[src/rtl/nist_test_sequencer.sv]
// Campaign sequencer for the NIST SP 800-22 engines. It frames the random stream into
// fixed-length blocks, resets the engines between blocks and accumulates per-test fail counts.
module nist_test_sequencer #(
    parameter int unsigned BLOCK_LEN = 1024,
    parameter int unsigned NUM_TESTS = 4,
    parameter int unsigned RUNS_W    = 8,
    parameter int unsigned SETTLE    = 4,
    localparam int unsigned SEL_W    = (NUM_TESTS > 1) ? $clog2(NUM_TESTS) : 1
) (
    input  logic                 clk,
    input  logic                 rst_n,
    input  logic                 start,
    input  logic                 abort,
    input  logic [RUNS_W-1:0]    num_runs,
    input  logic                 rnd_in,
    input  logic [NUM_TESTS-1:0] err_in,
    input  logic [SEL_W-1:0]     sel,
    output logic                 eng_rstn,
    output logic                 eng_bit,
    output logic                 eng_valid,
    output logic                 busy,
    output logic                 done,
    output logic                 fail_any,
    output logic [RUNS_W-1:0]    run_cnt,
    output logic [RUNS_W-1:0]    fail_cnt
);

    localparam int unsigned CNT_MAX = (BLOCK_LEN > SETTLE) ? BLOCK_LEN : SETTLE;
    localparam int unsigned CNT_W   = $clog2(CNT_MAX);

    typedef enum logic [2:0] {
        S_IDLE,
        S_SETTLE,
        S_FEED,
        S_SAMPLE,
        S_DONE
    } state_e;

    state_e            state_q, state_d;
    logic [CNT_W-1:0]  cnt_q, cnt_d;
    logic [RUNS_W-1:0] num_runs_q, num_runs_d;
    logic [RUNS_W-1:0] run_cnt_q, run_cnt_d;
    logic [RUNS_W-1:0] fail_q [NUM_TESTS];
    logic [RUNS_W-1:0] fail_d [NUM_TESTS];
    logic              fail_any_q, fail_any_d;
    logic              eng_rstn_q, eng_bit_q, eng_valid_q, busy_q, done_q;

    always_comb begin
        state_d    = state_q;
        cnt_d      = cnt_q + 1'b1;
        num_runs_d = num_runs_q;
        run_cnt_d  = run_cnt_q;
        fail_d     = fail_q;
        fail_any_d = fail_any_q;

        unique case (state_q)
            S_IDLE: begin
                if (start) begin
                    state_d    = S_SETTLE;
                    num_runs_d = num_runs;
                    run_cnt_d  = '0;
                    fail_d     = '{default: '0};
                    fail_any_d = 1'b0;
                end
            end
            S_SETTLE: begin
                if (abort) begin
                    state_d = S_IDLE;
                end else if (cnt_q == CNT_W'(SETTLE - 1)) begin
                    state_d = S_FEED;
                end
            end
            S_FEED: begin
                if (abort) begin
                    state_d = S_IDLE;
                end else if (cnt_q == CNT_W'(BLOCK_LEN - 1)) begin
                    state_d = S_SAMPLE;
                end
            end
            S_SAMPLE: begin
                // abort wins over sampling: this block's flags are discarded
                if (abort) begin
                    state_d = S_IDLE;
                end else begin
                    for (int unsigned i = 0; i < NUM_TESTS; i++) begin
                        if (err_in[i] && (fail_q[i] != '1)) begin
                            fail_d[i] = fail_q[i] + 1'b1;
                        end
                    end
                    if (|err_in) begin
                        fail_any_d = 1'b1;
                    end
                    if (!((num_runs_q != '0) && (run_cnt_q == '1))) begin
                        run_cnt_d = run_cnt_q + 1'b1;
                    end
                    if ((num_runs_q != '0) && (run_cnt_d == num_runs_q)) begin
                        state_d = S_DONE;
                    end else begin
                        state_d = S_SETTLE;
                    end
                end
            end
            S_DONE: begin
                state_d = S_IDLE;
            end
            default: begin
                state_d = S_IDLE;
            end
        endcase

        // Every state entry restarts the shared settle/bit counter
        if (state_d != state_q) begin
            cnt_d = '0;
        end
    end

    always_ff @(posedge clk or negedge rst_n) begin
        if (!rst_n) begin
            state_q     <= S_IDLE;
            cnt_q       <= '0;
            num_runs_q  <= '0;
            run_cnt_q   <= '0;
            fail_q      <= '{default: '0};
            fail_any_q  <= 1'b0;
            eng_rstn_q  <= 1'b0;
            eng_bit_q   <= 1'b0;
            eng_valid_q <= 1'b0;
            busy_q      <= 1'b0;
            done_q      <= 1'b0;
        end else begin
            state_q     <= state_d;
            cnt_q       <= cnt_d;
            num_runs_q  <= num_runs_d;
            run_cnt_q   <= run_cnt_d;
            fail_q      <= fail_d;
            fail_any_q  <= fail_any_d;
            // Outputs registered from the next state so they align with the state they describe
            eng_rstn_q  <= (state_d == S_FEED) || (state_d == S_SAMPLE);
            eng_valid_q <= (state_d == S_FEED);
            eng_bit_q   <= (state_d == S_FEED) ? rnd_in : 1'b0;
            busy_q      <= (state_d != S_IDLE);
            done_q      <= (state_d == S_DONE);
        end
    end

    always_comb begin
        fail_cnt = '0;
        for (int unsigned i = 0; i < NUM_TESTS; i++) begin
            if (sel == SEL_W'(i)) begin
                fail_cnt = fail_q[i];
            end
        end
    end

    assign eng_rstn  = eng_rstn_q;
    assign eng_bit   = eng_bit_q;
    assign eng_valid = eng_valid_q;
    assign busy      = busy_q;
    assign done      = done_q;
    assign fail_any  = fail_any_q;
    assign run_cnt   = run_cnt_q;

endmodule

[config.mk]
export PLATFORM = asap7
export DESIGN_NAME = nist_test_sequencer
export DESIGN_NICKNAME = d
export VERILOG_FILES = /design/src/rtl/nist_test_sequencer.sv
export SDC_FILE = /design/constraint.sdc
export NUM_CORES = 1
export LEC_CHECK = 0
export BUFFER_PORTS_ARGS = -buffer_cell BUFx4_ASAP7_75t_R
export CAP_MARGIN = 40
export CORE_UTILIZATION = 54
export CORNER = BC
export DETAILED_ROUTE_END_ITERATION = 8
export PLACE_DENSITY = 0.75
export SKIP_CTS_REPAIR_TIMING = 1
export SYNTH_ARGS = -nofsm -noshare
export SYNTH_HDL_FRONTEND = slang
export SYNTH_SLANG_ARGS = --single-unit
[constraint.sdc]
# times in ps, capacitances in fF
create_clock -name clk -period 255 [get_ports clk]
set_clock_uncertainty 10 [all_clocks]
set_input_delay 25.5 -clock clk [delete_from_list [all_inputs] [get_ports clk]]
set_output_delay 25.5 -clock clk [all_outputs]
set_load 2 [all_outputs]
### Word level (Yosys, flattened, before mapping)

Cells that the tools add are included.

| word-level totals | value |
|---|---|
| register bits | 67 |
| bits in latches | 0 |
| bits in writable memories | 0 |
| ROM bits | 0 |
| output and inout port bits | 22 |
| logic and storage cells | 96 |
| memories | 0 |

| operators by class | value |
|---|---|
| $add $sub $neg | 6 |
| multipliers | 0 |
| divide/modulo/power cells | 0 |
| magnitude comparators | 0 |
| equality and inequality tests | 25 |
| shift operators | 0 |
| muxes and demuxes | 31 |
| bitwise operators | 0 |
| reductions and logical operators | 20 |

Operators with widths:

| cell | count |
|---|---|
| $mux 8 | 13 |
| $mux 32 | 2 |
| $pmux 32 s2 | 1 |
| $add 8x1->8 const B | 5 |
| $ne 8x8->1 const B | 4 |
| $mux 3 | 7 |
| $reduce_and 4->1 | 5 |
| $pmux 8 s2 | 1 |
| $ne 2x2->1 const B | 7 |
| $eq 3x2->1 const B | 4 |
| $pmux 3 s4 | 1 |
| $add 10x1->10 const B | 1 |
| $eq 10x10->1 const B | 1 |
| $eq 10x2->1 const B | 1 |
| $mux 10 | 1 |
| $eq 8x8->1 | 1 |
| $eq 8x8->1 const B | 1 |
| $reduce_bool 8->1 | 1 |
| $logic_and 1x1->1 | 6 |
| $eq 2x2->1 const B | 2 |
| $mux 1 | 4 |
| $reduce_or 4->1 | 1 |
| $eq 3x1->1 const B | 1 |
| $eq 3x3->1 const B | 1 |
| other kinds (10) | 10 |

### Logic depth before layout (Yosys ltp)

Gate-level depths: netlist (run 1).

| depth | value |
|---|---|
| word-level depth | 12 |
| depth in mapped cells | 11 |
| gate-level depth less buffers | 7 |

### Worst setup path after synthesis (run 1)

No wires, ideal clock.

| timing path | value |
|---|---|
| path type | register to register |
| from | register run_cnt_q[1] (netlist: run_cnt[1]) |
| to | register cnt_q[8] |
| setup time | 5.3 ps |
| arrival time | 274.3 ps |
| data required time | 239.7 ps |
| setup slack | -34.7 ps |
| cell stages (with the launch flop) | 11 |
| cell sequence | DFFASRHQNx1 -> OR5x1 -> BUFx3 -> OR3x1 -> BUFx6f -> OR2x4 -> AO22x1 -> OR5x1 -> AO21x1 -> BUFx6f -> AND5x1 |

| on the way | value |
|---|---|
| longest elaborated chain between the ends | 12 |

RTL lines:

| item | RTL line | RTL |
|---|---|---|
| start: declaration | 42 | `logic [RUNS_W-1:0] run_cnt_q, run_cnt_d;` |
| start signal: assignment | 134 | `run_cnt_q <= run_cnt_d;` |
| branches (longest 2 deep; another with $add 8x1->8) | - |  |
| $mux 8 (*) | 93 | `if (!((num_runs_q != '0) && (run_cnt_q == '1))) begin` |
| $mux 8 (*) | 82 | `if (abort) begin` |
| $mux 8 (*) | 56 | `unique case (state_q)` |
| $eq 8x8->1 (*) | 96 | `if ((num_runs_q != '0) && (run_cnt_d == num_runs_q)) begin` |
| $logic_and 1x1->1 (*) | 96 |  |
| $mux 3 (*) | 96 |  |
| $mux 3 (*) | 82 |  |
| $pmux 3 s4 (*) | 56 |  |
| $ne 3x3->1 (*) | 112 | `if (state_d != state_q) begin` |
| $mux 10 (*) | 112 |  |
| via cnt_d[8] | 40 | `logic [CNT_W-1:0] cnt_q, cnt_d;` |
| end signal: assignment | 132 | `cnt_q <= cnt_d;` |
| end: declaration | 40 |  |

Mark *: on every way through the listed nets, which the timed path passes. The select of a mux whose other input is x is not followed.
A chain may end at the register's enable or synchronous reset.

### Worst setup path after layout (run 1)

| timing path | value |
|---|---|
| from | register run_cnt_q[0] (netlist: run_cnt[0]) |
| to | register cnt_q[3] |

Same word-level chain as after synthesis.

==> metrics.md, run 1 <==
| Metric | Value |
|---|---|
| Post-DP Area | 69.23 µm² |
| Power Density | 14860 mW/mm² |
| Crit path max fanout | 7 |
| H-tree Lvls | 3 |
| Max IR drop VDD | 5.331 mV |
| Crit share post-route | 1.030 |
| WL per Instance | 1.733 µm |
| Max cap viols | 0 |
| First-pass iteration count of the detailed router | 4 |
| Startpoint Class | flip-flop |
| First-pass GRT wire length | 1.859 mm |
| Fmax | 3806 MHz |
| # IOs | 41 |
| Drt total wl | 1.144 mm |
| Final setup fails | 12 |
| Share of cells above drive strength 1 | 0.3891 |
| Post-synth cell types | 35 |
| Critical Path End | cnt_q[3] |
| Initial Util | 0.5617 |
| Worst hold path type | in2async |
| Slew HR | 0.5788 |
| Post-route ant nets | 0 |
| Top_reg_cell synth | DFFASRHQNx1 |
| Setup crit start | run_cnt[0] |
| Largest buffer count on any clock path | 2 |
| Core Rows | 37 |
| Synth top area cells | DFFASRHQNx1 43%, AO21x1 7.1%, OA21x2 3.9%, NOR2x1 3.8%, OAI21x1 3.4% |
| Skew-Pair Late Insertion Delay | 45 ps |
| Crit path DAT | 284 ps |
| RSZ-0062 raised after global routing | yes |
| Routability cong. | 0.5744 |
| Status | complete, but fails checks |
| Fin area | 72.94 µm² |
| Final worst slack | -7.765 ps |
| Total CTS buffers | 9 |
| Reg-to-reg slack, setup | -8 ps |
| Slew @ Worst Pin | 134.8 ps |
| Kind of critical path | reg2reg |
| Post-synth top area cell | DFFASRHQNx1 |
| Clk pin slew, worst setup/hold paths | 22 ps |
| Area grow syn2layout | 26.69% |
| Crit end category | flip-flop |
| Leak | 0.04114 µW |
| Slew Limit Fails | 0 |
| Mean Syn Cell Area | 0.1397 µm² |
| DRC Markers | 0 |
| Die area | 151.9 µm² |
| Die height | 12.33 µm |
| Clock Sinks | 65 |
| Mapped Cells | 412 |
| Sequential share of the synthesized area | 0.4280 |
| Core footprint | 102.5 µm² |
| Post-Syn Area | 57.58 µm² |
| Synth Register Bits | 65 |
| DR vias/cell | 6.794 |
| Critical Path RT | 276 ps |
| Largest net degree at the start of global routing | 66 |
| Vias | 4484 |
| Yosys warns | 1 |
| Fill count | 527 |
| CTS tree | done |
| Global-route usage over all layers | 0.09362 |
| RR Startpoint | run_cnt[0] |
| DR iter-0 viols | 118 |
| Final min period | 262.8 ps |
| Setup Total Neg Slack | -61.02 ps |
| R2R depth | 8 |
| Final antenna diode count | 0 |
| Grt ovf | 0 |
| Number of global-route vias before repair | 3990 |
| Commonest cells after routing, fill and taps aside | 65 x DFFASRHQNx1, 65 x TIEHIx1, 52 x BUFx3 |
| Root Buffer | BUFx2 |
| Chip width | 12.33 µm |
| Final hold vios | 10 |
| Hpwl dp | 852.8 µm |
| Failing checks | negative hold slack, negative setup slack |
| Pre-CTS setup slack | -17.84 ps |
| Ys async rst share | 1.000 |
| Hold slack | -3.859 ps |
| Reg-to-Reg End | cnt_q[3] |
| Top cell type's share of synthesized area | 0.4280 |
| Nets | 600 |
| PortBufs | 40 |
==> kinds of logic after synthesis <==
family | synth area share
XOR/XNOR | 0.05850
other | 0.0007597
AND/OR/NAND/NOR | 0.2411
flip-flops | 0.4280
AO/OA/AOI/OAI | 0.2087
buffers and inverters | 0.06305
==> metal layers <==
metal	global-route usage	share of wire	wire length [µm]	up-vias
M4	0.02803	0.11	126	40
M3	0.1826	0.49	566	306
M7	0	0	0	-
M2	0.2264	0.37	419	2424
M6	0	0	0	0
M5	0.02460	0.027	31	0
M1	-	-	-	1714
==> per-stage QoR <==
stage / std cells / utilization / total power (µW)
floorplan: 476 / - / 684.8
CTS: 635 / 0.6913 / 1073
global route: 660 / 0.7117 / 1122
finish: 660 / 0.7117 / 1084
global placement: 619 / 0.6754 / 801.6
detailed placement: 619 / 0.6754 / 806.8
==> how the worst min path moves through the flow <==
stage / from / end / slack, ps / depth (start not counted)
4_1_cts: num_runs[2] / num_runs_q[2] / -16 / 2
2_1_floorplan: rst_n / busy / -1 / 0
6_report: rst_n / num_runs_q[0] / -4 / 2
3_5_place_dp: fail_q[31] / fail_q[31] / 32 / 1
3_3_place_gp: fail_q[31] / fail_q[31] / 32 / 1
5_1_grt: rst_n / num_runs_q[0] / 0.4 / 2
==> cells in the mapped netlist (2+ instances only) <==
cell type / instances
AND2x2: 17
NAND2x1: 20
XNOR2x2: 10
OR2x2: 7
NOR3x1: 3
BUFx3: 2
AND5x1: 5
AND4x1: 7
AO21x1: 47
AOI21x1: 7
DFFASRHQNx1: 65
XOR2x2: 11
OR3x1: 22
BUFx2: 15
OR4x1: 10
NOR2x1: 25
OAI21x1: 17
AND3x1: 14
INVx1: 44
AND4x2: 5
OR3x4: 2
OR5x1: 7
AO32x1: 3
OA211x2: 12
AO22x1: 2
BUFx6f: 3
OA21x2: 22
==> layout make-up <==
type	instances	area [µm²]	area share
clock inverter	1	0.07290	0.0009994
clock buffer	15	1.560	0.02139
multi-input combinational	283	29.57	0.4054
tie	65	2.843	0.03898
tap	74	2.158	0.02958
timing repair buffer	113	10.16	0.1393
inverter	44	1.939	0.02658
sequential	65	24.64	0.3378
==> critical path: stages (launching register included) <==
cell and delay [ps]:
DFFASRHQNx1 45, BUFx3 21, OR3x4 36, XNOR2x2 22, AO221x1 18, AO211x2 20, OR5x1 23, AO21x2 24
AND5x1 29
==> where the power goes <==
part | leakage, µW | switching, µW | internal, µW
clock | 0.00121 | 132 | 137
combinational | 0.0333 | 230 | 233
sequential | 0.00667 | 35.3 | 315
total | 0.0411 | 397 | 686
==> flip-flops by register name, indices dropped and copies added, names as in the netlist <==
name / count
fail_q: 32
cnt_q: 10
num_runs_q: 8
run_cnt: 8
state_q: 2
busy: 1
done: 1
eng_bit: 1
eng_valid: 1
fail_any: 1
Power figures use the tool's default switching activity.
==> inputs of run 2 (changes only) <==
CELL_PAD_IN_SITES_DETAIL_PLACEMENT = 1   (was default)
CELL_PAD_IN_SITES_GLOBAL_PLACEMENT = 1   (was default)
CORE_UTILIZATION = 44   (was 54)
PLACE_DENSITY = 0.76   (was 0.75)
==> run 2 against run 1 <==
Effect of this change:
- the flow finishes with violations (negative setup slack)
- maximum frequency grew 1.2%
- clock power down 3%
- first-iteration DRC count shrank 46%
- cell count rose by 2.4%
- die area grew 19%
- routed wire length is 11% higher
- register-to-register slack better by 3 ps
- sequential share of layout area decreased by 0.44 points
- flip-flop and latch count is the same
- utilization fell by 14 points
- setup slack improved by 3.0 ps
- clock-buffer cell count decreased by 1
- critical path type unchanged
- largest power group unchanged
==> metrics.md, run 2 (synthesis gave the netlist of run 1 again) <==
| Metric | Value |
|---|---|
| Crit end category | flip-flop (unchanged) |
| WL per Instance | 1.876 µm (was 1.733 µm) |
| Root Buffer | BUFx4 (was BUFx2) |
| Core Rows | 42 (was 37) |
| Post-route ant nets | 0 (unchanged) |
| Final Power | 1085 µW (was 1084 µW) |
| CTS tree | done (unchanged) |
| RSZ-0062 raised after global routing | yes (unchanged) |
| H-tree Lvls | 3 (unchanged) |
| Cells along the critical path | BUFx3 > OR3x4 > XNOR2x2 > AO221x1 > AO211x2 > OR5x1 > AO21x2 > AND5x1 (unchanged) |
| Core footprint | 129.2 µm² (was 102.5 µm²) |
| Grt M2 use | 0.2041 (was 0.2264) |
| Routability cong. | 0.5524 (was 0.5744) |
| Die height | 13.44 µm (was 12.33 µm) |
| Status | complete, but fails checks (unchanged) |
| Kind of critical path | reg2reg (unchanged) |
| Startpoint Class | flip-flop (unchanged) |
| Setup crit start | run_cnt[1] (was run_cnt[0]) |
| Nets | 608 (was 600) |
| Hold slack | 1.862 ps (was -3.859 ps) |
| M3 GRT Util | 0.1766 (was 0.1826) |
| Area grow syn2layout | 28.36% (was 26.69%) |
| Slew @ Worst Pin | 161.0 ps (was 134.8 ps) |
| Slew HR | 0.4967 (was 0.5788) |
| DRC Markers | 0 (unchanged) |
| Critical Path RT | 277 ps (was 276 ps) |
| Final hold vios | 0 (was 10) |
| Share of cells above drive strength 1 | 0.3953 (was 0.3891) |
| Slew Limit Fails | 0 (unchanged) |
| Skew-Pair Late Insertion Delay | 46 ps (was 45 ps) |
| Biggest regs | fail_q x32, cnt_q x10 (unchanged) |
| Worst hold path type | in2async (unchanged) |
| CP bufs+invs | 1 (unchanged) |
| GR peak layer | M2 (unchanged) |
| RR Startpoint | run_cnt[1] (was run_cnt[0]) |
| Max IR drop VDD | 3.373 mV (was 5.331 mV) |
| Leak | 0.04251 µW (was 0.04114 µW) |
| DR iter-0 viols | 64 (was 118) |
| Chip width | 13.44 µm (was 12.33 µm) |
| Fin area | 73.91 µm² (was 72.94 µm²) |
| Clock Sinks | 65 (unchanged) |
| Largest buffer count on any clock path | 2 (unchanged) |
| Die area | 180.6 µm² (was 151.9 µm²) |
| Grt M4 use | 0.01975 (was 0.02803) |
| Number of global-route vias before repair | 4214 (was 3990) |
| Final antenna diode count | 0 (unchanged) |
| CP max stage cell | DFFASRHQNx1 (unchanged) |
| PortBufs | 40 (unchanged) |
| Vias | 4556 (was 4484) |
| Power Density | 14680 mW/mm² (was 14860 mW/mm²) |
| Crit share post-route | 1.019 (was 1.030) |
| Post-DP Area | 70.01 µm² (was 69.23 µm²) |
| Crit path DAT | 282 ps (was 284 ps) |
| Global-route usage over all layers | 0.08740 (was 0.09362) |
| Final worst slack | -4.719 ps (was -7.765 ps) |
| Final min period | 259.7 ps (was 262.8 ps) |
| Failing checks | negative setup slack (was negative hold slack, negative setup slack) |
| Clk pin slew, worst setup/hold paths | 15 ps (was 22 ps) |
| Initial Util | 0.4456 (was 0.5617) |
| Delay-heaviest family, CP | simple AND/OR/NAND/NOR gates (unchanged) |
| Total CTS buffers | 9 (unchanged) |
| Largest register by flop count | fail_q (unchanged) |
| Core Util, Final | 0.5720 (was 0.7117) |
| Grt ovf | 0 (unchanged) |
| First-pass iteration count of the detailed router | 3 (was 4) |
| Largest net degree at the start of global routing | 66 (unchanged) |
| First-pass GRT wire length | 2.016 mm (was 1.859 mm) |
| Max cap viols | 0 (unchanged) |
| Fill count | 962 (was 527) |
| Crit path max fanout | 6 (was 7) |
| Max reg flops | 32 (unchanged) |
| Fmax | 3850 MHz (was 3806 MHz) |
| # IOs | 41 (unchanged) |
| Reg-to-reg slack, setup | -5 ps (was -8 ps) |
| Hpwl dp | 946.4 µm (was 852.8 µm) |
| Drt total wl | 1.268 mm (was 1.144 mm) |
| Final setup fails | 11 (was 12) |
| DR vias/cell | 6.740 (was 6.794) |
| Commonest cells after routing, fill and taps aside | 65 x DFFASRHQNx1, 65 x TIEHIx1, 58 x BUFx3 (was 65 x DFFASRHQNx1, 65 x TIEHIx1, 52 x BUFx3) |
| CP peak stage delay | 44 ps (was 45 ps) |
==> run 2: final timing paths <==
path | end | cells after the start
max | cnt_q[4] | 8
min | fail_q[30] | 3
max reg2reg | cnt_q[4] | 8
min reg2reg | fail_q[31] | 1
max in group asynchronous | fail_q[11] | 4
min in group clk | state_q[1] | 3
==> run 2: where the power goes <==
group / switching (µW) / leakage (µW) / internal, µW / total (µW)
combinational: 231 / 0.0347 / 238 / 469
sequential: 37.5 / 0.00667 / 317 / 355
clock: 128 / 0.00112 / 134 / 262
total: 396 / 0.0425 / 689 / 1090
==> run 2: worst reg2reg max path, stage delays in order (launching register included) <==
cell and delay [ps]:
DFFASRHQNx1 44, BUFx3 20, OR3x4 36, XNOR2x2 22, AO221x1 19, AO211x2 21, OR5x1 23, AO21x2 24
AND5x1 29
==> run 2: area by class of cell <==
type                    count  area [µm²]  area share
clock buffers              14       1.487     0.02012
well taps                  84       2.449     0.03314
inverters                  44       1.939     0.02624
repair buffers            121       10.98      0.1485
flip-flops and latches     65       24.64      0.3334
tie cells                  65       2.843     0.03847
multi-input cells         283       29.57      0.4001
==> run 2: metrics by stage <==
stage | instances | TNS (ps) | setup slack [ps]
finish | 676 | -27.58 | -4.719
global route | 676 | -108.9 | -11.01
CTS | 648 | -208.3 | -21.41
detailed placement | 634 | -179.9 | -19.14
global placement | 634 | -133.3 | -14.58
floorplan | 476 | -382.6 | -32.50
==> run 2: layer usage <==
layer | vias to the layer above | wire [µm]
M1 | 1728 | -
M2 | 2586 | 498
M3 | 205 | 642
M4 | 37 | 92
M5 | 0 | 35
M6 | 0 | 0
M7 | - | 0
==> inputs of run 3 (changes only) <==
--- a/constraint.sdc
+++ b/constraint.sdc
@@ -4,3 +4,3 @@
 set_input_delay 25.5 -clock clk [delete_from_list [all_inputs] [get_ports clk]]
 set_output_delay 25.5 -clock clk [all_outputs]
-set_load 2 [all_outputs]
+set_load 1 [all_outputs]
==> run 3 against run 2 <==
Effect of this change:
- the run still ends with negative setup slack unresolved
- power is 0.22% lower
- routed wire length up 1.8%
- maximum frequency decreased by 0.33%
- die area unchanged
- first-iteration DRC count grew 88%
- flip-flop and latch count unchanged
- cell count decreased by 0.74%
- clock power up 2%
- combinational power is 1% lower
- sequential share of layout area grew 0.29 points
- largest cell class unchanged
- clock-buffer cell count down 1
==> metrics.md, run 3 (synthesis gave the netlist of run 1 again) <==
| Metric | Value |
|---|---|
| Status | complete, but fails checks (unchanged) |
| Failing checks | negative setup slack (unchanged) |
| DRC Markers | 0 (unchanged) |
| Final min period | 260.6 ps (was 259.7 ps) |
| Clock Sinks | 65 (unchanged) |
| Setup Total Neg Slack | -50.69 ps (was -27.58 ps) |
| Crit path max fanout | 7 (was 6) |
| CTS tree | done (unchanged) |
| Core footprint | 129.2 µm² (unchanged) |
| Final antenna diode count | 0 (unchanged) |
| Number of global-route vias before repair | 4303 (was 4214) |
| Commonest cells after routing, fill and taps aside | 65 x DFFASRHQNx1, 65 x TIEHIx1, 56 x BUFx3 (was 65 x DFFASRHQNx1, 65 x TIEHIx1, 58 x BUFx3) |
| WL per Instance | 1.924 µm (was 1.876 µm) |
| DR vias/cell | 6.675 (was 6.740) |
| Grt ovf | 0 (unchanged) |
| Kind of critical path | reg2reg (unchanged) |
| Max cap viols | 0 (unchanged) |
| Leak | 0.04167 µW (was 0.04251 µW) |
| Slew @ Worst Pin | 122.9 ps (was 161.0 ps) |
| Skew-Pair Late Insertion Delay | 46 ps (about the same) |
| Max reg flops | 32 (unchanged) |
| First-pass GRT wire length | 2.058 mm (was 2.016 mm) |
| Slew Limit Fails | 0 (unchanged) |
| Biggest regs | fail_q x32, cnt_q x10 (unchanged) |
| Crit share post-route | 1.022 (was 1.019) |
| Startpoint Class | flip-flop (unchanged) |
| Crit end category | flip-flop (unchanged) |
| Crit path DAT | 283 ps (was 282 ps) |
| Core Rows | 42 (unchanged) |
| Root Buffer | BUFx4 (unchanged) |
| Initial Util | 0.4456 (unchanged) |
| Hold slack | 2.177 ps (was 1.862 ps) |
| Final hold vios | 0 (unchanged) |
| Total CTS buffers | 9 (unchanged) |
| Final setup fails | 12 (was 11) |
| Slew HR | 0.6160 (was 0.4967) |
| Die height | 13.44 µm (unchanged) |
| RSZ-0062 raised after global routing | yes (unchanged) |
| Drt total wl | 1.291 mm (was 1.268 mm) |
| Vias | 4479 (was 4556) |
| Die area | 180.6 µm² (unchanged) |
| Largest register by flop count | fail_q (unchanged) |
| Nets | 604 (was 608) |
| Chip width | 13.44 µm (unchanged) |
| Worst hold path type | in2reg (was in2async) |
| Routability cong. | 0.5542 (was 0.5524) |
| Largest net degree at the start of global routing | 66 (unchanged) |
| Max IR drop VDD | 3.496 mV (was 3.373 mV) |
| Share of cells above drive strength 1 | 0.3867 (was 0.3953) |
| Clk pin slew, worst setup/hold paths | 15 ps (about the same) |
| Area grow syn2layout | 27.27% (was 28.36%) |
| H-tree Lvls | 3 (unchanged) |
| DR iter-0 viols | 120 (was 64) |
| Hpwl dp | 963.3 µm (was 946.4 µm) |
| Final worst slack | -5.572 ps (was -4.719 ps) |
| Largest buffer count on any clock path | 2 (unchanged) |
| Fmax | 3838 MHz (was 3850 MHz) |
| Post-route ant nets | 0 (unchanged) |
| PortBufs | 40 (unchanged) |
| First-pass iteration count of the detailed router | 4 (was 3) |
| # IOs | 41 (unchanged) |
| Global-route usage over all layers | 0.08993 (was 0.08740) |
| Power Density | 14780 mW/mm² (was 14680 mW/mm²) |
| Critical Path RT | 277 ps (about the same) |
-- run 3: per-layer routing --
metal | vias up | track usage | routed length, µm
M5 | 0 | 0.03063 | 44
M1 | 1720 | - | -
M4 | 45 | 0.02130 | 92
M3 | 189 | 0.1852 | 657
M2 | 2525 | 0.2019 | 496
M7 | - | 0 | 0
M6 | 0 | 0 | 0
-- run 3: where the power goes --
| group | total [µW] | internal (µW) | switching [µW] |
|---|---|---|---|
| clock | 267 | 138 | 129 |
| sequential | 352 | 317 | 35.3 |
| combinational | 463 | 234 | 230 |
-- run 3: final timing paths --
check / slack [ps] / cells past startpoint / start / endpoint
max: -6 / 8 / run_cnt[0] / cnt_q[4]
min: 2 / 3 / abort / state_q[1]
max reg2reg: -6 / 8 / run_cnt[0] / cnt_q[4]
min reg2reg: 33 / 1 / fail_q[31] / fail_q[31]
max in group asynchronous: 173 / 4 / rst_n / fail_q[28]
min in group asynchronous: 12 / 3 / rst_n / fail_q[30]
-- run 3: area by class of cell --
class / instances / area, µm²
fillers: 947 / 55.93
repair buffers: 117 / 10.51
multi-input cells: 283 / 29.42
tie cells: 65 / 2.843
flip-flops and latches: 65 / 24.64
inverters: 44 / 1.939
clock buffers: 13 / 1.473
well taps: 84 / 2.449
-- run 3: worst max-delay path, stage by stage, from the launching register on --
cell and delay, ps:
DFFASRHQNx1 44, BUFx3 21, OR3x4 36, XNOR2x2 22
AO221x1 18, AO211x2 20, OR5x1 22, AO21x2 24
AND5x1 28
-- run 3: per-stage QoR --
stage,area [µm²],util,power [µW],setup slack [ps],instances
CTS,71.43,0.5528,1072,-20.48,647
finish,73.28,0.5671,1083,-5.572,671
global placement,69.95,0.5414,802.5,-12.94,634
floorplan,60.42,-,681.4,-32.50,476
global route,73.28,0.5671,1122,-11.64,671
detailed placement,69.95,0.5414,808.7,-18.19,634
